The PDK used here is ASAP7 with modified .lib files: the timing, capacitance and power values were changed, while the .lef, .gds and wire RC files are unchanged. All results below are for the modified .lib, and differ from what the original PDK gives.

`config.mk`:
```
export PLATFORM = asap7
export DESIGN_NAME = spi_rx_packer_flat
export DESIGN_NICKNAME = d
export VERILOG_FILES = /design/src/rtl/spi_rx_packer_if.sv /design/src/rtl/spi_rx_packer.sv /design/src/flat_wrapper.sv
export SDC_FILE = /design/constraint.sdc
export NUM_CORES = 1
export LEC_CHECK = 0
export BUFFER_PORTS_ARGS = -buffer_cell BUFx2_ASAP7_75t_R
export CAP_MARGIN = 10
export CELL_PAD_IN_SITES_DETAIL_PLACEMENT = 1
export CELL_PAD_IN_SITES_GLOBAL_PLACEMENT = 1
export CORE_ASPECT_RATIO = 1.25
export CORE_MARGIN = 1
export CORE_UTILIZATION = 49
export CORNER = TC
export CTS_CLUSTER_DIAMETER = 8
export DETAILED_ROUTE_END_ITERATION = 6
export PLACE_DENSITY = 0.88
export SLEW_MARGIN = 30
export SYNTH_ARGS = -nofsm -noshare
export SYNTH_HDL_FRONTEND = slang
export SYNTH_SLANG_ARGS = --single-unit
export TC_NLDM_LIB_FILES = /design/modified/asap7sc7p5t_AO_RVT_TT_nldm_211120.lib /design/modified/asap7sc7p5t_INVBUF_RVT_TT_nldm_220122.lib /design/modified/asap7sc7p5t_OA_RVT_TT_nldm_211120.lib /design/modified/asap7sc7p5t_SIMPLE_RVT_TT_nldm_211120.lib /design/modified/asap7sc7p5t_SEQ_RVT_TT_nldm_220123.lib
```
`constraint.sdc`:
```
# times in ps, capacitances in fF
create_clock -name clk_i -period 770 [get_ports clk_i]
set_clock_uncertainty 20 [all_clocks]
set_input_delay 154 -clock clk_i [delete_from_list [all_inputs] [get_ports clk_i]]
set_output_delay 154 -clock clk_i [all_outputs]
set_load 0.5 [all_outputs]
```
`src/rtl/spi_rx_packer_if.sv`:
```
// Stream bundle between spi_core rx, the packer and the rx FIFO.
// slave = packer side, master = producer/consumer side.
interface spi_rx_packer_if;
  logic        in_valid_i;
  logic        in_ready_o;
  logic [31:0] in_data_i;
  logic [1:0]  rdtb_i;
  logic        lsb_i;
  logic        out_valid_o;
  logic        out_ready_i;
  logic [31:0] out_data_o;
  logic [2:0]  out_bytes_o;

  modport slave (
    input  in_valid_i, in_data_i, rdtb_i, lsb_i, out_ready_i,
    output in_ready_o, out_valid_o, out_data_o, out_bytes_o
  );

  modport master (
    output in_valid_i, in_data_i, rdtb_i, lsb_i, out_ready_i,
    input  in_ready_o, out_valid_o, out_data_o, out_bytes_o
  );
endinterface

```
`src/rtl/spi_rx_packer.sv`:
```
// Repacks 8/16/24/32-bit rx units into dense little-endian 32-bit words,
// with flush/idle-timeout partial words and a one-unit-per-word bypass.
module spi_rx_packer #(
  parameter int TMO_WIDTH = 8
) (
  input  logic                 clk_i,
  input  logic                 rst_i,
  input  logic                 en_i,
  input  logic                 pack_en_i,
  input  logic                 flush_i,
  input  logic [TMO_WIDTH-1:0] timeout_i,
  output logic                 busy_o,
  spi_rx_packer_if.slave       bus
);

  // Handshake: both streams transfer on a rising clk_i edge where valid and
  // ready are both high; valid never waits on ready, and a raised
  // out_valid_o holds its data and byte count until it is taken.

  logic [63:0]          acc_q, acc_d;
  logic [3:0]           acc_cnt_q, acc_cnt_d;
  logic                 out_valid_q, out_valid_d;
  logic [31:0]          out_data_q, out_data_d;
  logic [2:0]           out_bytes_q, out_bytes_d;
  logic                 flush_pend_q, flush_pend_d;
  logic [TMO_WIDTH-1:0] idle_q, idle_d;

  logic [3:0]           n_bytes;
  logic [31:0]          unit_pk, unit_bp;
  logic                 out_free, in_ready, accept, tmo_hit;
  logic [TMO_WIDTH:0]   idle_inc;

  assign n_bytes  = {2'b00, bus.rdtb_i} + 4'd1;
  assign out_free = ~out_valid_q | bus.out_ready_i;
  assign idle_inc = {1'b0, idle_q} + {{TMO_WIDTH{1'b0}}, 1'b1};

  always_comb begin
    if (pack_en_i)
      in_ready = en_i & ~flush_pend_q & ((acc_cnt_q + n_bytes) <= 4'd8);
    else
      in_ready = en_i & ~flush_pend_q & (acc_cnt_q == 4'd0) & out_free;
  end

  assign accept = bus.in_valid_i & in_ready;

  // unit_pk places the first stream byte in [7:0]; unit_bp is right-aligned.
  always_comb begin
    unit_bp = '0;
    unit_pk = '0;
    case (bus.rdtb_i)
      2'd0: begin
        unit_bp = {24'd0, bus.in_data_i[7:0]};
        unit_pk = unit_bp;
      end
      2'd1: begin
        unit_bp = {16'd0, bus.in_data_i[15:0]};
        unit_pk = bus.lsb_i ? unit_bp
                            : {16'd0, bus.in_data_i[7:0], bus.in_data_i[15:8]};
      end
      2'd2: begin
        unit_bp = {8'd0, bus.in_data_i[23:0]};
        unit_pk = bus.lsb_i ? unit_bp
                            : {8'd0, bus.in_data_i[7:0], bus.in_data_i[15:8],
                               bus.in_data_i[23:16]};
      end
      default: begin
        unit_bp = bus.in_data_i;
        unit_pk = bus.lsb_i ? unit_bp
                            : {bus.in_data_i[7:0], bus.in_data_i[15:8],
                               bus.in_data_i[23:16], bus.in_data_i[31:24]};
      end
    endcase
  end

  always_comb begin
    acc_d        = acc_q;
    acc_cnt_d    = acc_cnt_q;
    out_valid_d  = out_valid_q & ~bus.out_ready_i;
    out_data_d   = out_data_q;
    out_bytes_d  = out_bytes_q;
    idle_d       = idle_q;
    tmo_hit      = 1'b0;
    flush_pend_d = flush_pend_q;

    // Drain happens before append so a new unit lands after the leftover bytes.
    if (out_free && (acc_cnt_q >= 4'd4)) begin
      out_valid_d = 1'b1;
      out_data_d  = acc_q[31:0];
      out_bytes_d = 3'd4;
      acc_d       = {32'd0, acc_q[63:32]};
      acc_cnt_d   = acc_cnt_q - 4'd4;
    end else if (flush_pend_q && out_free && (acc_cnt_q != 4'd0)) begin
      // Bytes above acc_cnt are always zero, so the word is already padded.
      out_valid_d = 1'b1;
      out_data_d  = acc_q[31:0];
      out_bytes_d = acc_cnt_q[2:0];
      acc_d       = '0;
      acc_cnt_d   = 4'd0;
    end

    if (accept) begin
      if (pack_en_i) begin
        acc_d     = acc_d | ({32'd0, unit_pk} << {acc_cnt_d, 3'b000});
        acc_cnt_d = acc_cnt_d + n_bytes;
      end else begin
        out_valid_d = 1'b1;
        out_data_d  = unit_bp;
        out_bytes_d = n_bytes[2:0];
      end
    end

    if (accept || (acc_cnt_q == 4'd0)) begin
      idle_d = '0;
    end else if ((acc_cnt_q < 4'd4) && !flush_pend_q) begin
      idle_d  = idle_inc[TMO_WIDTH-1:0];
      tmo_hit = (timeout_i != '0) && (idle_inc >= {1'b0, timeout_i});
    end

    flush_pend_d = (flush_pend_q | flush_i | tmo_hit) & (acc_cnt_d != 4'd0);

    if (!en_i) begin
      acc_d        = '0;
      acc_cnt_d    = 4'd0;
      out_valid_d  = 1'b0;
      out_data_d   = '0;
      out_bytes_d  = 3'd0;
      idle_d       = '0;
      flush_pend_d = 1'b0;
    end
  end

  always_ff @(posedge clk_i or posedge rst_i) begin
    if (rst_i) begin
      acc_q        <= '0;
      acc_cnt_q    <= 4'd0;
      out_valid_q  <= 1'b0;
      out_data_q   <= '0;
      out_bytes_q  <= 3'd0;
      idle_q       <= '0;
      flush_pend_q <= 1'b0;
    end else begin
      acc_q        <= acc_d;
      acc_cnt_q    <= acc_cnt_d;
      out_valid_q  <= out_valid_d;
      out_data_q   <= out_data_d;
      out_bytes_q  <= out_bytes_d;
      idle_q       <= idle_d;
      flush_pend_q <= flush_pend_d;
    end
  end

  assign bus.in_ready_o  = in_ready;
  assign bus.out_valid_o = out_valid_q & en_i;
  assign bus.out_data_o  = out_data_q;
  assign bus.out_bytes_o = out_bytes_q;
  assign busy_o          = (acc_cnt_q != 4'd0) | (out_valid_q & en_i) | flush_pend_q;

endmodule

```
`src/flat_wrapper.sv`:
```
// flat-port wrapper written by rule: the top's interface ports become plain ports
module spi_rx_packer_flat 
#(
  parameter int TMO_WIDTH = 8
)
  (clk_i, rst_i, en_i, pack_en_i, flush_i, timeout_i, busy_o, bus_in_valid_i, bus_in_data_i, bus_rdtb_i, bus_lsb_i, bus_out_ready_i, bus_in_ready_o, bus_out_valid_o, bus_out_data_o, bus_out_bytes_o);
  spi_rx_packer_if bus_i ();
  input  logic clk_i;
  input  logic rst_i;
  input  logic en_i;
  input  logic pack_en_i;
  input  logic flush_i;
  input  logic [TMO_WIDTH-1:0] timeout_i;
  output logic busy_o;
  input wire logic [$bits(bus_i.in_valid_i)-1:0] bus_in_valid_i;
  input wire logic [$bits(bus_i.in_data_i)-1:0] bus_in_data_i;
  input wire logic [$bits(bus_i.rdtb_i)-1:0] bus_rdtb_i;
  input wire logic [$bits(bus_i.lsb_i)-1:0] bus_lsb_i;
  input wire logic [$bits(bus_i.out_ready_i)-1:0] bus_out_ready_i;
  output wire logic [$bits(bus_i.in_ready_o)-1:0] bus_in_ready_o;
  output wire logic [$bits(bus_i.out_valid_o)-1:0] bus_out_valid_o;
  output wire logic [$bits(bus_i.out_data_o)-1:0] bus_out_data_o;
  output wire logic [$bits(bus_i.out_bytes_o)-1:0] bus_out_bytes_o;
  assign bus_i.in_valid_i = bus_in_valid_i;
  assign bus_i.in_data_i = bus_in_data_i;
  assign bus_i.rdtb_i = bus_rdtb_i;
  assign bus_i.lsb_i = bus_lsb_i;
  assign bus_i.out_ready_i = bus_out_ready_i;
  assign bus_in_ready_o = bus_i.in_ready_o;
  assign bus_out_valid_o = bus_i.out_valid_o;
  assign bus_out_data_o = bus_i.out_data_o;
  assign bus_out_bytes_o = bus_i.out_bytes_o;
  spi_rx_packer #(.TMO_WIDTH(TMO_WIDTH)) u_core (.clk_i(clk_i), .rst_i(rst_i), .en_i(en_i), .pack_en_i(pack_en_i), .flush_i(flush_i), .timeout_i(timeout_i), .busy_o(busy_o), .bus(bus_i));
endmodule
```
`asap7_excerpts/config.mk`:
```
# Some lines of asap7/config.mk
# The design's config.mk overrides what is set with ?=.
export DONT_USE_CELLS          = *x1p*_ASAP7* *xp*_ASAP7*
export DONT_USE_CELLS          += SDF* ICG*
export PLACE_DENSITY ?= 0.60
export MIN_ROUTING_LAYER       ?= M2
export MIN_CLK_ROUTING_LAYER   ?= M4
export MAX_ROUTING_LAYER       ?= M7
```
`asap7_excerpts/tech.lef`:
```
# Some lines of asap7/lef/asap7_tech_1x_201209.lef
LAYER M1
  TYPE ROUTING ;
  DIRECTION VERTICAL ;
  PITCH 0.036 ;
  WIDTH 0.018 ;
END M1
LAYER M2
  TYPE ROUTING ;
  DIRECTION HORIZONTAL ;
  WIDTH 0.018 ;
  PITCH 0.045 0.036 ;
END M2
LAYER M3
  TYPE ROUTING ;
  DIRECTION VERTICAL ;
  PITCH 0.036 ;
  WIDTH 0.018 ;
END M3
LAYER M4
  TYPE ROUTING ;
  DIRECTION HORIZONTAL ;
  PITCH 0.048 ;
  WIDTH 0.024 ;
END M4
LAYER M5
  TYPE ROUTING ;
  DIRECTION VERTICAL ;
  PITCH 0.048 ;
  WIDTH 0.024 ;
END M5
LAYER M6
  TYPE ROUTING ;
  DIRECTION HORIZONTAL ;
  PITCH 0.064 ;
  WIDTH 0.032 ;
END M6
LAYER M7
  TYPE ROUTING ;
  DIRECTION VERTICAL ;
  PITCH 0.064 ;
  WIDTH 0.032 ;
  TYPE ROUTING ;
  DIRECTION VERTICAL ;
END M7
# Some lines of asap7/lef/asap7sc7p5t_28_R_1x_220121a.lef
SITE asap7sc7p5t
  CLASS CORE ;
  SIZE 0.054 BY 0.270 ;
END asap7sc7p5t
```
`asap7_excerpts/setRC.tcl`:
```
# Some lines of asap7/setRC.tcl
# kohm/um and fF/um, for estimates until the routed wires are extracted.
set_layer_rc -layer M2 -resistance 4.62311E-02 -capacitance 1.84542E-01
set_layer_rc -layer M3 -resistance 3.63251E-02 -capacitance 1.53955E-01
set_layer_rc -layer M4 -resistance 2.03083E-02 -capacitance 1.89434E-01
set_layer_rc -layer M5 -resistance 1.93005E-02 -capacitance 1.71593E-01
set_layer_rc -layer M6 -resistance 1.18619E-02 -capacitance 1.76146E-01
set_layer_rc -layer M7 -resistance 1.25311E-02 -capacitance 1.47030E-01
set_wire_rc -signal -resistance 3.23151E-02 -capacitance 1.73323E-01
set_wire_rc -clock -resistance 5.13971E-02 -capacitance 1.44549E-01
```
`asap7_excerpts/modified/cells.lib`:
```
/* modified .lib: these are not the original PDK's values */
/* An excerpt, not the whole library; the values are the modified ones that the flow read. Cells:
   for some kinds of gate, the type with the most instances after synthesis of the first run. It
   also covers part of the worst setup path after layout of the first run. Delay tables are given
   for some arcs of that path, cut to the rows and columns near its slews and loads. Of an arc's
   conditions, only those that set its delay on the path are kept. The other tables are samples, cut
   to their first index points. Units and nominal conditions, the same in each file, are given once.
   Other cells, attributes and tables are omitted. */
/* /design/modified/asap7sc7p5t_AO_RVT_TT_nldm_211120.lib (modified) */
library (asap7sc7p5t_AO_RVT_TT_nldm_211120) {
  delay_model : table_lookup;
  capacitive_load_unit (1,ff);
  leakage_power_unit : "1pW";
  time_unit : "1ps";
  voltage_unit : "1V";
  input_threshold_pct_fall : 50;
  input_threshold_pct_rise : 50;
  nom_voltage : 0.7;
  output_threshold_pct_fall : 50;
  output_threshold_pct_rise : 50;
  slew_lower_threshold_pct_fall : 10;
  slew_lower_threshold_pct_rise : 10;
  slew_upper_threshold_pct_fall : 90;
  slew_upper_threshold_pct_rise : 90;
  lu_table_template (delay_template_7x7_x1) {
    variable_1 : input_net_transition;
    variable_2 : total_output_net_capacitance;
  }
  power_lut_template (power_template_7x7_x1) {
    variable_1 : input_transition_time;
    variable_2 : total_output_net_capacitance;
  }
  cell (AO21x1_ASAP7_75t_R) {
    area : 0.08748;
    leakage_power () {
      value : 92.2131;
    }
    pin (Y) {
      direction : output;
      function : "(A1 * A2) + (B)";
      timing () {
        related_pin : "A1";
        timing_sense : positive_unate;
        timing_type : combinational;
        cell_rise (delay_template_7x7_x1) {
          index_1 ("5, 10, 20");
          index_2 ("0.72, 1.44, 2.88");
          values ( \
            "17.6699, 21.1381, 27.4401", \
            "18.844, 22.3105, 28.6067", \
            "21.0007, 24.4709, 30.7799" \
          );
        }
      }
      internal_power () {
        related_pin : "B";
        when : "(!A1 * !A2)";
        rise_power (power_template_7x7_x1) {
          index_1 ("5, 10");
          index_2 ("0.72, 1.44, 2.88");
          values ( \
            "0.155651, 0.161894, 0.167005", \
            "0.149244, 0.155135, 0.160434" \
          );
        }
      }
    }
    pin (A1) {
      direction : input;
      capacitance : 0.733953;
    }
    pin (A2) {
      direction : input;
      capacitance : 0.752426;
    }
    pin (B) {
      direction : input;
      capacitance : 0.753373;
    }
  }
}
/* /design/modified/asap7sc7p5t_INVBUF_RVT_TT_nldm_220122.lib (modified) */
library (asap7sc7p5t_INVBUF_RVT_TT_nldm_211120) {
  lu_table_template (delay_template_7x7_x1) {
    variable_1 : input_net_transition;
    variable_2 : total_output_net_capacitance;
  }
  cell (BUFx2_ASAP7_75t_R) {
    area : 0.0729;
    leakage_power () {
      value : 81.8556;
    }
    pin (Y) {
      direction : output;
      function : "A";
      timing () {
        related_pin : "A";
        timing_sense : positive_unate;
        timing_type : combinational;
        cell_fall (delay_template_7x7_x1) {
          index_1 ("5, 10");
          index_2 ("1.44, 2.88, 5.76");
          values ( \
            "21.6087, 25.1757, 31.3332", \
            "23.5805, 27.1729, 33.3311" \
          );
        }
      }
    }
    pin (A) {
      direction : input;
      capacitance : 0.582364;
    }
  }
  cell (INVx1_ASAP7_75t_R) {
    area : 0.04374;
    leakage_power () {
      value : 30.1837;
    }
    pin (Y) {
      direction : output;
      function : "!A";
      timing () {
        related_pin : "A";
        timing_sense : negative_unate;
        timing_type : combinational;
        cell_fall (delay_template_7x7_x1) {
          index_1 ("40, 80, 160, 320");
          index_2 ("2.88, 5.76, 11.52");
          values ( \
            "22.3707, 31.8946, 48.8261", \
            "30.2089, 42.8997, 61.9129", \
            "40.3726, 57.9928, 83.8376", \
            "53.3124, 77.6488, 113.457" \
          );
        }
      }
    }
    pin (A) {
      direction : input;
      capacitance : 0.681921;
    }
  }
}
/* /design/modified/asap7sc7p5t_OA_RVT_TT_nldm_211120.lib (modified) */
library (asap7sc7p5t_OA_RVT_TT_nldm_211120) {
  lu_table_template (delay_template_7x7_x1) {
    variable_1 : input_net_transition;
    variable_2 : total_output_net_capacitance;
  }
  power_lut_template (power_template_7x7_x1) {
    variable_1 : input_transition_time;
    variable_2 : total_output_net_capacitance;
  }
  cell (OA211x2_ASAP7_75t_R) {
    area : 0.11664;
    leakage_power () {
      value : 82.3919;
    }
    pin (Y) {
      direction : output;
      function : "(A1 * B * C) + (A2 * B * C)";
      timing () {
        related_pin : "A1";
        timing_sense : positive_unate;
        timing_type : combinational;
        cell_rise (delay_template_7x7_x1) {
          index_1 ("5, 10");
          index_2 ("1.44, 2.88, 5.76");
          values ( \
            "33.864, 39.2532, 48.2512", \
            "35.6777, 41.0738, 50.0611" \
          );
        }
      }
      internal_power () {
        related_pin : "C";
        when : "(!A1 * A2 * B)";
        rise_power (power_template_7x7_x1) {
          index_1 ("5, 10");
          index_2 ("1.44, 2.88, 5.76");
          values ( \
            "0.231713, 0.239324, 0.249048", \
            "0.229286, 0.237068, 0.247461" \
          );
        }
      }
    }
    pin (A1) {
      direction : input;
      capacitance : 0.649162;
    }
    pin (A2) {
      direction : input;
      capacitance : 0.687488;
    }
    pin (B) {
      direction : input;
      capacitance : 0.52377;
    }
    pin (C) {
      direction : input;
      capacitance : 0.537924;
    }
  }
}
/* /design/modified/asap7sc7p5t_SIMPLE_RVT_TT_nldm_211120.lib (modified) */
library (asap7sc7p5t_SIMPLE_RVT_TT_nldm_211120) {
  lu_table_template (delay_template_7x7_x1) {
    variable_1 : input_net_transition;
    variable_2 : total_output_net_capacitance;
  }
  cell (AND2x2_ASAP7_75t_R) {
    area : 0.08748;
    leakage_power () {
      value : 83.8802;
    }
    pin (Y) {
      direction : output;
      function : "(A * B)";
    }
    pin (A) {
      direction : input;
      capacitance : 0.541325;
    }
    pin (B) {
      direction : input;
      capacitance : 0.589481;
    }
  }
  cell (AND4x1_ASAP7_75t_R) {
    area : 0.10206;
    pin (Y) {
      direction : output;
      function : "(A * B * C * D)";
      timing () {
        related_pin : "C";
        timing_sense : positive_unate;
        timing_type : combinational;
        cell_fall (delay_template_7x7_x1) {
          index_1 ("20, 40, 80");
          index_2 ("0.72, 1.44, 2.88");
          values ( \
            "14.7663, 16.6887, 20.1925", \
            "18.7418, 20.729, 24.289", \
            "24.1041, 26.1923, 29.8517" \
          );
        }
      }
    }
    pin (A) {
      direction : input;
      capacitance : 0.665974;
    }
    pin (B) {
      direction : input;
      capacitance : 0.618824;
    }
    pin (C) {
      direction : input;
      capacitance : 0.61522;
    }
    pin (D) {
      direction : input;
      capacitance : 0.635912;
    }
  }
  cell (FAx1_ASAP7_75t_R) {
    area : 0.20412;
    leakage_power () {
      value : 142.167;
    }
    pin (CON) {
      direction : output;
      function : "(!A * !B) + (!A * !CI) + (!B * !CI)";
    }
    pin (SN) {
      direction : output;
      function : "(A * B * !CI) + (A * !B * CI) + (!A * B * CI) + (!A * !B * !CI)";
      timing () {
        related_pin : "B";
        timing_sense : positive_unate;
        timing_type : combinational;
        when : "(A * !CI)";
        cell_rise (delay_template_7x7_x1) {
          index_1 ("20, 40");
          index_2 ("2.88, 5.76, 11.52");
          values ( \
            "59.6302, 99.202, 177.644", \
            "64.3525, 103.898, 182.448" \
          );
        }
      }
    }
    pin (A) {
      direction : input;
      capacitance : 2.13754;
    }
    pin (B) {
      direction : input;
      capacitance : 2.33615;
    }
    pin (CI) {
      direction : input;
      capacitance : 1.74852;
    }
  }
  cell (NAND2x1_ASAP7_75t_R) {
    area : 0.08748;
    leakage_power () {
      value : 44.7054;
    }
    pin (Y) {
      direction : output;
      function : "(!A) + (!B)";
      timing () {
        related_pin : "A";
        timing_sense : negative_unate;
        timing_type : combinational;
        cell_rise (delay_template_7x7_x1) {
          index_1 ("80, 160");
          index_2 ("0.72, 1.44, 2.88");
          values ( \
            "23.6449, 28.2265, 35.6012", \
            "32.7509, 39.0038, 49.0608" \
          );
        }
      }
    }
    pin (A) {
      direction : input;
      capacitance : 1.37635;
    }
    pin (B) {
      direction : input;
      capacitance : 1.37656;
    }
  }
  cell (NOR2x1_ASAP7_75t_R) {
    area : 0.08748;
    leakage_power () {
      value : 58.2646;
    }
    pin (Y) {
      direction : output;
      function : "(!A * !B)";
    }
    pin (A) {
      direction : input;
      capacitance : 1.37186;
    }
    pin (B) {
      direction : input;
      capacitance : 1.39354;
    }
  }
  cell (NOR3x1_ASAP7_75t_R) {
    area : 0.16038;
    pin (Y) {
      direction : output;
      function : "(!A * !B * !C)";
      timing () {
        related_pin : "A";
        timing_sense : negative_unate;
        timing_type : combinational;
        cell_fall (delay_template_7x7_x1) {
          index_1 ("80, 160, 320");
          index_2 ("0.72, 1.44, 2.88");
          values ( \
            "25.2925, 31.3484, 41.0224", \
            "34.1436, 42.2621, 55.4764", \
            "46.9604, 58.0263, 75.2264" \
          );
        }
      }
    }
    pin (A) {
      direction : input;
      capacitance : 1.8027;
    }
    pin (B) {
      direction : input;
      capacitance : 1.75115;
    }
    pin (C) {
      direction : input;
      capacitance : 1.69222;
    }
  }
  cell (OR3x1_ASAP7_75t_R) {
    area : 0.08748;
    leakage_power () {
      value : 48.4054;
    }
    pin (Y) {
      direction : output;
      function : "(A) + (B) + (C)";
    }
    pin (A) {
      direction : input;
      capacitance : 0.851773;
    }
    pin (B) {
      direction : input;
      capacitance : 0.796409;
    }
    pin (C) {
      direction : input;
      capacitance : 0.796821;
    }
  }
  cell (OR3x2_ASAP7_75t_R) {
    area : 0.10206;
    pin (Y) {
      direction : output;
      function : "(A) + (B) + (C)";
      timing () {
        related_pin : "C";
        timing_sense : positive_unate;
        timing_type : combinational;
        cell_fall (delay_template_7x7_x1) {
          index_1 ("40, 80, 160");
          index_2 ("1.44, 2.88, 5.76");
          values ( \
            "49.6559, 54.5508, 62.3547", \
            "56.8231, 61.851, 69.9067", \
            "67.6389, 73.0136, 81.4267" \
          );
        }
      }
    }
    pin (A) {
      direction : input;
      capacitance : 0.851702;
    }
    pin (B) {
      direction : input;
      capacitance : 0.793601;
    }
    pin (C) {
      direction : input;
      capacitance : 0.835877;
    }
  }
  cell (TIEHIx1_ASAP7_75t_R) {
    area : 0.04374;
    leakage_power () {
      value : 0.429648;
    }
    pin (H) {
      direction : output;
      function : "1";
    }
  }
  cell (XOR2x2_ASAP7_75t_R) {
    area : 0.16038;
    leakage_power () {
      value : 167.506;
    }
    pin (Y) {
      direction : output;
      function : "(A * !B) + (!A * B)";
      timing () {
        related_pin : "A";
        timing_sense : positive_unate;
        timing_type : combinational;
        when : "!B";
        cell_rise (delay_template_7x7_x1) {
          index_1 ("5, 10");
          index_2 ("1.44, 2.88");
          values ( \
            "27.1009, 31.697", \
            "28.5201, 33.1131" \
          );
        }
      }
    }
    pin (A) {
      direction : input;
      capacitance : 1.2063;
    }
    pin (B) {
      direction : input;
      capacitance : 1.27336;
    }
  }
}
/* /design/modified/asap7sc7p5t_SEQ_RVT_TT_nldm_220123.lib (modified) */
library (asap7sc7p5t_SEQ_RVT_TT_nldm_220123) {
  lu_table_template (delay_template_7x7) {
    variable_1 : input_net_transition;
    variable_2 : total_output_net_capacitance;
  }
  power_lut_template (passive_power_template_7x1) {
    variable_1 : input_transition_time;
  }
  cell (DFFASRHQNx1_ASAP7_75t_R) {
    area : 0.37908;
    leakage_power () {
      value : 121.193;
    }
    pin (QN) {
      direction : output;
      function : "IQN";
      timing () {
        related_pin : "CLK";
        timing_sense : non_unate;
        timing_type : rising_edge;
        cell_rise (delay_template_7x7) {
          index_1 ("20, 40");
          index_2 ("2.88, 5.76, 11.52");
          values ( \
            "72.8977, 87.5649, 112.836", \
            "78.6947, 93.3661, 118.612" \
          );
        }
      }
    }
    pin (CLK) {
      direction : input;
      capacitance : 0.685091;
      internal_power () {
        when : "(!D * !RESETN * !SETN * !QN)";
        rise_power (passive_power_template_7x1) {
          index_1 ("5, 10");
          values ( \
            "0.349788, 0.345981" \
          );
        }
      }
    }
    pin (D) {
      direction : input;
      capacitance : 0.831285;
    }
    pin (RESETN) {
      direction : input;
      capacitance : 1.09489;
    }
    pin (SETN) {
      direction : input;
      capacitance : 1.59759;
    }
    ff (IQN,IQNN) {
      clear : "!SETN";
      clocked_on : "CLK";
      next_state : "!D";
      preset : "!RESETN";
    }
  }
}
```
The following results are with the modified .lib, not the original.
The excerpt's cells in the synthesized netlist of the first run:

Instances and area
* DFFASRHQNx1: count 113, area 42.836 µm²
* INVx1: count 86, area 3.762 µm²
* AO21x1: count 80, area 6.998 µm²
* AND2x2: count 68, area 5.949 µm²
* OA211x2: count 60, area 6.998 µm²
* BUFx2: count 56, area 4.082 µm²
* NAND2x1: count 48, area 4.199 µm²
* NOR2x1: count 35, area 3.062 µm²
* OR3x1: count 20, area 1.750 µm²
* AND4x1: count 8, area 0.816 µm²
* XOR2x2: count 5, area 0.802 µm²
* FAx1: count 3, area 0.612 µm²
* NOR3x1: count 2, area 0.321 µm²
* OR3x2: count 1, area 0.102 µm²
* TIEHIx1: count 1, area 0.044 µm²
* types not in the excerpt (30): count 333, area 39.643 µm²
* all cells: count 919, area 121.976 µm²

Slew, load and delay along the final worst setup path of the first run:

With extracted wires. A load is pins plus wire; the timer also models wire resistance, so a delay can differ from the table's value at that load.

* path kind: flip-flop to output port
* clock arrival at the launching flip-flop: 107.1 ps

Arcs
* DFFASRHQNx1: arc CLK to QN, edge in and out rise to rise, wire delay to the input 0.0 ps, input transition 20.0 ps, fanout 9, output load 10.34 fF, cell delay 107.2 ps, arrival at the output 214.3 ps
* INVx1: arc A to Y, edge in and out rise to fall, wire delay to the input 0.9 ps, input transition 110.4 ps, fanout 8, output load 9.83 fF, cell delay 62.9 ps, arrival at the output 278.2 ps
* NAND2x1: arc A to Y, edge in and out fall to rise, wire delay to the input 0.8 ps, input transition 85.5 ps, fanout 1, output load 2.43 fF, cell delay 34.1 ps, arrival at the output 313.0 ps
* FAx1: arc B to SN, edge in and out rise to rise, wire delay to the input 0.2 ps, input transition 36.6 ps, fanout 2, output load 3.25 fF, cell delay 68.3 ps, arrival at the output 381.5 ps
* NOR3x1: arc A to Y, edge in and out rise to fall, wire delay to the input 0.3 ps, input transition 84.4 ps, fanout 2, output load 2.72 fF, cell delay 40.6 ps, arrival at the output 422.4 ps
* OR3x2: arc C to Y, edge in and out fall to fall, wire delay to the input 0.2 ps, input transition 43.4 ps, fanout 2, output load 3.63 fF, cell delay 57.0 ps, arrival at the output 479.6 ps
* AND4x1: arc C to Y, edge in and out fall to fall, wire delay to the input 0.3 ps, input transition 27.0 ps, fanout 1, output load 0.74 fF, cell delay 16.2 ps, arrival at the output 496.1 ps
* BUFx2: arc A to Y, edge in and out fall to fall, wire delay to the input 0.0 ps, input transition 7.8 ps, fanout 1, output load 0.82 fF, cell delay 21.1 ps, arrival at the output 517.3 ps

* data arrival time: 517.4 ps
* data required time: 596.0 ps
* slack: 78.6 ps

The following results are with the modified .lib, not the original.
==> impl_metrics.ini, run 1 <==
[floorplanning]
top_level_ports = 88
placement_rows = 65
die_y_um = 19.6
dieArea_um2 = 316
initial_utilization = 0.495
dieWidth_um = 16.1
design.core.area_um2 = 246

[synthesis]
synth_seq_area_share = 0.351
async_reset_ff_frac = 1.00
yosys.cell_count.top_type = DFFASRHQNx1_ASAP7_75t_R
synth.largest_area_cell = DFFASRHQNx1_ASAP7_75t_R
synthCells = 919
synth_area_um2 = 122
synthesis.yosys.warnings = 1
syn_avg_cell_area_um2 = 0.133
synth.area.top_cells = DFFASRHQNx1_ASAP7_75t_R, AO21x1_ASAP7_75t_R, OA211x2_ASAP7_75t_R
synth_commonest_cells = DFFASRHQNx1_ASAP7_75t_R, INVx1_ASAP7_75t_R, AO21x1_ASAP7_75t_R, AND2x2_ASAP7_75t_R, OA211x2_ASAP7_75t_R
yosysTopAreaCellShare = 0.351
synth_top_flop_cell = DFFASRHQNx1_ASAP7_75t_R
synth.distinct_cells = 45
yosys_register_bits = 113

[flow_run]
maxCapViolCount = 0

[placed_design]
dpl.cell_count = 1176
io_buffer_count = 87
dp_hpwl_um = 2390
gp_routability_congestion = 0.618

[routing]
wl_per_cell_um = 2.73
wirelength_um = 3300
drcViolationCount = 0
first_drt_iteration_drcs = 408
routed_via_density = 8.18
ant_nets_after_route = 0
vias = 9901
drt_pass1_iterations = 4

[final_layout]
multiInputGateArea_um2 = 68.3
post_layout_nonfiller_instances = 1211
final_core_utilization = 0.558
seqCellArea_um2 = 42.8
proportion_of_layout_cells_with_a_drive_suffix_above_1 = 0.349
areaGrowthSynthToFinish_pct = 12.8
fillerInstances = 1744
fin_nets = 1121
antenna_cells = 0

[setup_path]
setup.reg_to_reg.worst_slack_ps = 168
crit_type = flop to primary output
crit_path_end_kind = primary output
timing.critical_path.slowest_stage_cell = DFFASRHQNx1_ASAP7_75t_R
critical_path.max_fanout = 9
reg2reg_from = u_core.acc_cnt_q[1]
timing.critical_path.required_ps = 596
worstPathCellList = INVx1, NAND2x1, FAx1, NOR3x1, OR3x2, AND4x1, BUFx2
arrival_ps = 517
crit_path_max_incr_delay_ps = 107
reg2reg_depth = 9
timing.critical_path.from_type = flop
r2r_end = u_core.bus.out_bytes_o[2]

[timing]
report.final.slew_viol_count = 0
hold_violations = 0
grt_setup_unrepaired = false
hold_ws_ps = 47.4
period_utilization_post_route = 0.898
max_transition_margin = 0.359
timing.fmax_mhz = 1450
worst_slew_pin_slew_ps = 205
setup-violations-final = 0
fin_tns_setup_ps = 0
clock_period_minus_worst_slack_ps = 691

[min_path]
holdCritStartpoint = u_core.acc_q[61]
hold_path_depth = 1
hp-class = flop to flop
timing.hold.worst_endpoint = u_core.acc_q[61]

[clock_tree]
clock_tree.buffer_depth = 2
root_buffer = BUFx4_ASAP7_75t_R
cts-hold-fix-buffers = 0
postCtsResizedCells = 0
tritoncts = done
post-cts-setup-buffers = 0
cts_bufs_inserted = 17
clock_network_latency_to_the_later_pin_of_the_worst_skew_pair_ps = 107
worst_setup_hold_path_clk_slew_ps = 20
cts_max_level = 4
clock_sink_count = 113

[global_routing]
grt_usage = 0.124
grt_max_degree = 74
grt_overflow_total = 0
gr-usage-m2 = 0.290
grt-busiest-layer = M2
global_route_wire_length_before_repair_um = 4950
m3_usage = 0.251
grt_util_m4 = 0.0341
vias_in_the_first_global_route = 8953

[pwr]
peakVddDrop_uv = 1990
p_int_uw = 415
power.density_mw_per_mm2 = 4410
power.switching_fraction = 0.315
leakage_power_of_the_design_nw = 59.1
clkPwrFrac = 0.498
switchingPower_uw = 191
pwr-share-comb = 0.255
post-layout-total-power_uw = 607
pwr-share-seq = 0.246

[status]
status = completed
-- placed cells by master, fill, tap and decap left out, types with 14 or more instances in the layout --
cell and count:
OAI21x1_ASAP7_75t_R 14, OA211x2_ASAP7_75t_R 60, AO21x1_ASAP7_75t_R 80, BUFx10_ASAP7_75t_R 16, INVx1_ASAP7_75t_R 85, NAND2x1_ASAP7_75t_R 48, NOR2x1_ASAP7_75t_R 35, BUFx2_ASAP7_75t_R 87
AND3x1_ASAP7_75t_R 53, AO32x1_ASAP7_75t_R 24, DFFASRHQNx1_ASAP7_75t_R 113, AND2x2_ASAP7_75t_R 68, OAI22x1_ASAP7_75t_R 42, OA21x2_ASAP7_75t_R 58, OR2x2_ASAP7_75t_R 19, TIEHIx1_ASAP7_75t_R 113
AO221x1_ASAP7_75t_R 18, OR3x1_ASAP7_75t_R 20, AO22x1_ASAP7_75t_R 29
-- per-stage QoR --
| stage | instance area (um2) | worst slack [ps] |
|---|---|---|
| global route | 138 | 62.7 |
| CTS | 137 | 80.9 |
| detailed placement | 131 | 82.6 |
| floorplan | 127 | 51.5 |
| global placement | 131 | 95.9 |
| finish | 138 | 78.6 |
-- worst max-delay path, delay by kind of cell (launching register included) --
family | cells | cell delay, ps
AND/OR/NAND/NOR | 4 | 148
flip-flops | 1 | 107
buffers and inverters | 2 | 84
adder cells (fa/ha/maj) | 1 | 68
-- final cells by class --
cell class	instances	share of cell area
Multi-Input combinational cell	635	0.496
Sequential cell	113	0.311
Timing Repair Buffer	102	0.0620
Tie cell	113	0.0359
Inverter	86	0.0276
Tap cell	130	0.0276
Clock buffer	18	0.0251
Clock inverter	14	0.0141
-- how the worst max path moves through the flow --
stage	endpoint	start	cells past startpoint	slack, ps
2_1_floorplan	u_core.bus.out_data_o[2]	bus_rdtb_i[0]	15	51
3_3_place_gp	u_core.bus.out_bytes_o[2]	bus_rdtb_i[1]	11	96
3_5_place_dp	u_core.bus.out_bytes_o[2]	bus_rdtb_i[1]	11	83
4_1_cts	bus_in_ready_o	u_core.acc_cnt_q[1]	7	81
5_1_grt	bus_in_ready_o	u_core.acc_cnt_q[1]	7	63
6_report	bus_in_ready_o	u_core.acc_cnt_q[1]	7	79
-- cells by family (layout without fill, tap and decap cells) --
kind of cell | count (synthesis) | count (layout) | synth area share
AO/OA/AOI/OAI | 358 | 358 | 0.347
other | 1 | 113 | 0.000359
buffers and inverters | 170 | 220 | 0.0885
adder cells (fa/ha/maj) | 3 | 3 | 0.00502
XOR/XNOR | 7 | 7 | 0.00920
flip-flops | 113 | 113 | 0.351
AND/OR/NAND/NOR | 267 | 267 | 0.198
-- routing by layer --
layer | up-vias | wire length (um)
M6 | 0 | 0
M2 | 5502 | 1140
M7 | - | 0
M4 | 83 | 419
M1 | 3513 | -
M5 | 0 | 89
M3 | 803 | 1660
-- state kept, by name, summed over array words and instances, names as in the netlist --
signal	cells
u_core.bus.out_data_o	32
u_core.out_valid_q	1
u_core.idle_q	8
u_core.acc_cnt_q	4
u_core.acc_q	64
u_core.bus.out_bytes_o	3
u_core.flush_pend_q	1
-- power by group through the flow --
| stage | logic (mW) | registers [mW] | clock network [mW] |
|---|---|---|---|
| after floorplan | 0.130 | 0.151 | 0 |
| after global placement | 0.149 | 0.153 | 0 |
| after detailed placement | 0.150 | 0.153 | 0 |
| after CTS | 0.151 | 0.149 | 0.303 |
| final | 0.155 | 0.149 | 0.302 |
| after global routing | 0.159 | 0.150 | 0.309 |
Note: power is estimated with default switching activity, not from simulation.
==> inputs of run 2 (changes only) <==
CORE_UTILIZATION = 40   (was 49)
PLACE_DENSITY = 0.76   (was 0.88)
SKIP_LAST_GASP = 1   (was not set)
clock period = 810 ps   (was 770 ps; I/O delays follow)
The following results are with the modified .lib, not the original.
==> run 2 against run 1 <==
Net effect:
- clock power up 3%
- clock-buffer cell count rose by 3
- total power decreased by 0.88%
- combinational power down 5%
- via count is 0.89% higher
- sequential share of layout area barely moved
- die area up 20%
- register-to-register slack better by 30 ps
- critical path type unchanged
- final cell count increased by 0.91%
==> impl_metrics.ini, run 2 (synthesized netlist as in run 1, its figures left out) <==
[final_layout]
antenna_cells = 0
fillerInstances = 1994
areaGrowthSynthToFinish_pct = 12.9
max_reg_flops = 64
final_core_utilization = 0.455
most-common-layout-cells = DFFASRHQNx1_ASAP7_75t_R, TIEHIx1_ASAP7_75t_R, BUFx2_ASAP7_75t_R
top_register = u_core.acc_q
post-route-cell-area_um2 = 138
proportion_of_layout_cells_with_a_drive_suffix_above_1 = 0.347
fin_nets = 1118

[placed_design]
dp_hpwl_um = 2480
place_area_um2 = 132
io_buffer_count = 87
gp_routability_congestion = 0.593

[routing]
drt_pass1_iterations = 4
first_drt_iteration_drcs = 353
wirelength_um = 3400
ant_nets_after_route = 0
drcViolationCount = 0
vias = 9989
routed_via_density = 8.17
wl_per_cell_um = 2.79

[clock_tree]
postCtsResizedCells = 0
cts_max_level = 4
tritoncts = done
cts_bufs_inserted = 17
cts-hold-fix-buffers = 0
worst_setup_hold_path_clk_slew_ps = 22
clock_sink_count = 113
root_buffer = BUFx4_ASAP7_75t_R
post-cts-setup-buffers = 0
clock_tree.buffer_depth = 2
clock_network_latency_to_the_later_pin_of_the_worst_skew_pair_ps = 110

[global_routing]
vias_in_the_first_global_route = 8890
global_route_wire_length_before_repair_um = 5120
grt_max_degree = 66
grt_usage = 0.110
grt_overflow_total = 0

[floorplanning]
design.core.area_um2 = 302
dieArea_um2 = 379
placement_rows = 72
die_y_um = 21.5
dieWidth_um = 17.6
top_level_ports = 88
initial_utilization = 0.403

[setup_path]
crit_path_max_incr_delay_ps = 115
critPathLaunch = u_core.acc_cnt_q[1]
arrival_ps = 528
crit_path_end_kind = primary output
timing.critical_path.required_ps = 628
reg2reg_from = u_core.acc_cnt_q[1]
timing.critical_path.from_type = flop
crit_type = flop to primary output
critical_path.max_fanout = 9
worstPathCellList = INVx1, NAND2x1, FAx1, NOR3x1, OR3x2, AND4x1, BUFx2
timing.critical_path.slowest_stage_cell = DFFASRHQNx1_ASAP7_75t_R

[timing]
hold_violations = 0
fin_tns_setup_ps = 0
setup-violations-final = 0
clock_period_minus_worst_slack_ps = 710
timing.fmax_mhz = 1410
report.final.slew_viol_count = 0
period_utilization_post_route = 0.876
worst_slew_pin_slew_ps = 215
max_transition_margin = 0.328
hold_ws_ps = 35.7
grt_setup_unrepaired = false

[status]
status = completed

[pwr]
power.density_mw_per_mm2 = 4370
post-layout-total-power_uw = 601
peakVddDrop_uv = 1590
leakage_power_of_the_design_nw = 59.5

[min_path]
hp-class = input pin to asynchronous set/reset pin

[flow_run]
maxCapViolCount = 0
run 2: final timing paths:
kind | cells past startpoint | slack, ps | end
max reg2reg | 9 | 198 | u_core.bus.out_bytes_o[2]
min in group clk_i | 1 | 48 | u_core.acc_q[58]
min reg2reg | 1 | 48 | u_core.acc_q[58]
max in group asynchronous | 3 | 611 | u_core.acc_q[26]
max | 7 | 100 | bus_in_ready_o
min | 2 | 36 | u_core.bus.out_data_o[29]
run 2: layout make-up:
cell class                 count  area [um2]  area share
multi-input combinational    635        68.3       0.496
sequential                   113        42.8       0.311
timing repair buffer          99        8.33      0.0605
tie                          113        4.94      0.0359
tap                          144        4.20      0.0305
clock buffer                  21        4.18      0.0304
inverter                      86        3.79      0.0275
clock inverter                11        1.09     0.00794
run 2: layer usage:
layer	GRT usage	vias up	wire [um]
M1	-	3507	-
M2	0.267	5717	1300
M3	0.221	703	1710
M4	0.0253	62	335
M5	0.0227	0	66
M6	0	0	0
M7	0	-	0
run 2: critical path: cells and delay by family (launching register included):
kind	cells	cell delay, ps
buf+inv	2	89
flops	1	115
fa+ha+maj	1	64
simple gates	4	147
run 2: stage by stage:
step	setup slack, ps	instances
final	100	1222
after global routing	88.9	1222
after CTS	104	1220
after detailed placement	113	1188
after global placement	122	1188
after floorplan	81.2	1031
run 2: power breakdown:
group          internal, mW  switching, mW
logic                0.0721         0.0748
registers             0.136        0.00618
clock network         0.217         0.0957
total                 0.425          0.177
==> inputs of run 3 (changes only) <==
CTS_CLUSTER_SIZE = 8   (was not set)
PLACE_DENSITY = 0.75   (was 0.76)
The following results are with the modified .lib, not the original.
==> run 3 against run 2 <==
Net effect:
- critical path depth unchanged
- via count decreased by 1.3%
- fmax increased by 0.24%
- final area decreased by 0.31%
- sequential power about the same
- utilization decreased by 0.14 points
- register-to-register slack improved by 4 ps
- wire length increased by 0.88%
==> impl_metrics.ini, run 3 (synthesized netlist as in run 1, its figures left out) <==
[status]
status = completed

[final_layout]
fin_nets = 1121
most-common-layout-cells = DFFASRHQNx1_ASAP7_75t_R, TIEHIx1_ASAP7_75t_R, BUFx2_ASAP7_75t_R
seqCellArea_um2 = 42.8
fillerInstances = 1973
top_register = u_core.acc_q
areaGrowthSynthToFinish_pct = 12.5
proportion_of_layout_cells_with_a_drive_suffix_above_1 = 0.349
antenna_cells = 0
post_layout_nonfiller_instances = 1225
multiInputGateArea_um2 = 68.3
final_core_utilization = 0.454
post-route-cell-area_um2 = 137
max_reg_flops = 64

[pwr]
leakage_power_of_the_design_nw = 59.3
post-layout-total-power_uw = 603
peakVddDrop_uv = 2120
power.density_mw_per_mm2 = 4400

[timing]
setup-violations-final = 0
report.final.slew_viol_count = 0
hold_violations = 0
hold_ws_ps = 47.5
worst_slew_pin_slew_ps = 232
fin_tns_setup_ps = 0
timing.fmax_mhz = 1410
period_utilization_post_route = 0.874
postLayoutSetupSlackWorst_ps = 102
max_transition_margin = 0.274
clock_period_minus_worst_slack_ps = 708
grt_setup_unrepaired = false

[floorplanning]
dieWidth_um = 17.6
placement_rows = 72
die_y_um = 21.5
top_level_ports = 88
initial_utilization = 0.403
design.core.area_um2 = 302
dieArea_um2 = 379

[clock_tree]
cts-hold-fix-buffers = 0
cts_max_level = 4
clock_tree.buffer_depth = 2
root_buffer = BUFx4_ASAP7_75t_R
postCtsResizedCells = 0
cts_bufs_inserted = 17
post-cts-setup-buffers = 0
worst_setup_hold_path_clk_slew_ps = 22
tritoncts = done
clock_sink_count = 113
clock_network_latency_to_the_later_pin_of_the_worst_skew_pair_ps = 109

[placed_design]
place_area_um2 = 132
gp_routability_congestion = 0.591
dpl.cell_count = 1193
dp_hpwl_um = 2500
dp_slack_ps = 123
io_buffer_count = 87

[routing]
wl_m2_um = 1330
wirelength_um = 3430
m4RoutedLength_um = 295
highest_layer = M5
drt_pass1_iterations = 4
first_drt_iteration_drcs = 295
m3_routed_wirelength_um = 1730
routed_via_density = 8.05
drcViolationCount = 0
wl_per_cell_um = 2.80
ant_nets_after_route = 0
vias = 9860

[setup_path]
crit_path_end_kind = primary output
crit_family = simple AND/OR/NAND/NOR gates
timing.critical_path.slowest_stage_cell = DFFASRHQNx1_ASAP7_75t_R
timing.critical_path.required_ps = 628
crit_path_max_incr_delay_ps = 114
critical_path.max_fanout = 9
worstPathBufferInverterCount = 2
timing.critical_path.from_type = flop
crit_type = flop to primary output
arrival_ps = 526
worstPathCellList = INVx1, NAND2x1, FAx1, NOR3x1, OR3x2, AND4x1, BUFx2

[global_routing]
grt_max_degree = 71
grt_usage = 0.110
global_route_wire_length_before_repair_um = 5120
vias_in_the_first_global_route = 8749
grt_overflow_total = 0

[min_path]
hp-class = flop to flop

[flow_run]
maxCapViolCount = 0
[run 3: cell types whose count changed in the layout (fill, tap and decap cells not counted), sizes merged]
cell     previous run  this run
BUF               120       124
CKINVDC             1         0
[run 3: layout make-up]
cell class | count | share of cell area
Clock buffer | 22 | 0.0311
Clock inverter | 10 | 0.00616
Inverter | 86 | 0.0276
Multi-Input combinational cell | 635 | 0.498
Sequential cell | 113 | 0.312
Tap cell | 144 | 0.0306
Tie cell | 113 | 0.0360
Timing Repair Buffer | 102 | 0.0587
[run 3: worst reg2reg max path: cells and delay by family, from the launching register on]
| family | cells | stage delay (ps) |
|---|---|---|
| adder cells (fa/ha/maj) | 1 | 66 |
| AND/OR/NAND/NOR | 5 | 223 |
| flip-flops | 1 | 114 |
| AO/OA/AOI/OAI | 2 | 105 |
| buffers and inverters | 1 | 69 |
[run 3: per-layer routing]
metal / GRT usage / up-vias
M1: - / 3513
M2: 0.265 / 5672
M3: 0.221 / 602
M4: 0.0262 / 73
M5: 0.0255 / 0
M6: 0 / 0
M7: 0 / -
[run 3: worst paths after layout]
path / from / to / slack (ps) / cells past startpoint
worst max register to register: u_core.acc_cnt_q[1] / u_core.bus.out_bytes_o[2] / 203 / 9
worst min register to register: u_core.acc_q[63] / u_core.acc_q[63] / 47 / 1
worst max-delay path: u_core.acc_cnt_q[1] / bus_in_ready_o / 102 / 7
min in group asynchronous: rst_i / u_core.acc_q[28] / 68 / 2
max in group asynchronous: rst_i / u_core.acc_q[7] / 519 / 3
worst min-delay path: u_core.acc_q[63] / u_core.acc_q[63] / 47 / 1
[run 3: power breakdown]
part / internal, mW / leakage (nW) / switching [mW]
logic: 0.0709 / 48.1 / 0.0747
clock network: 0.219 / 4.39 / 0.0962
registers: 0.136 / 6.81 / 0.00621
total: 0.426 / 59.3 / 0.177
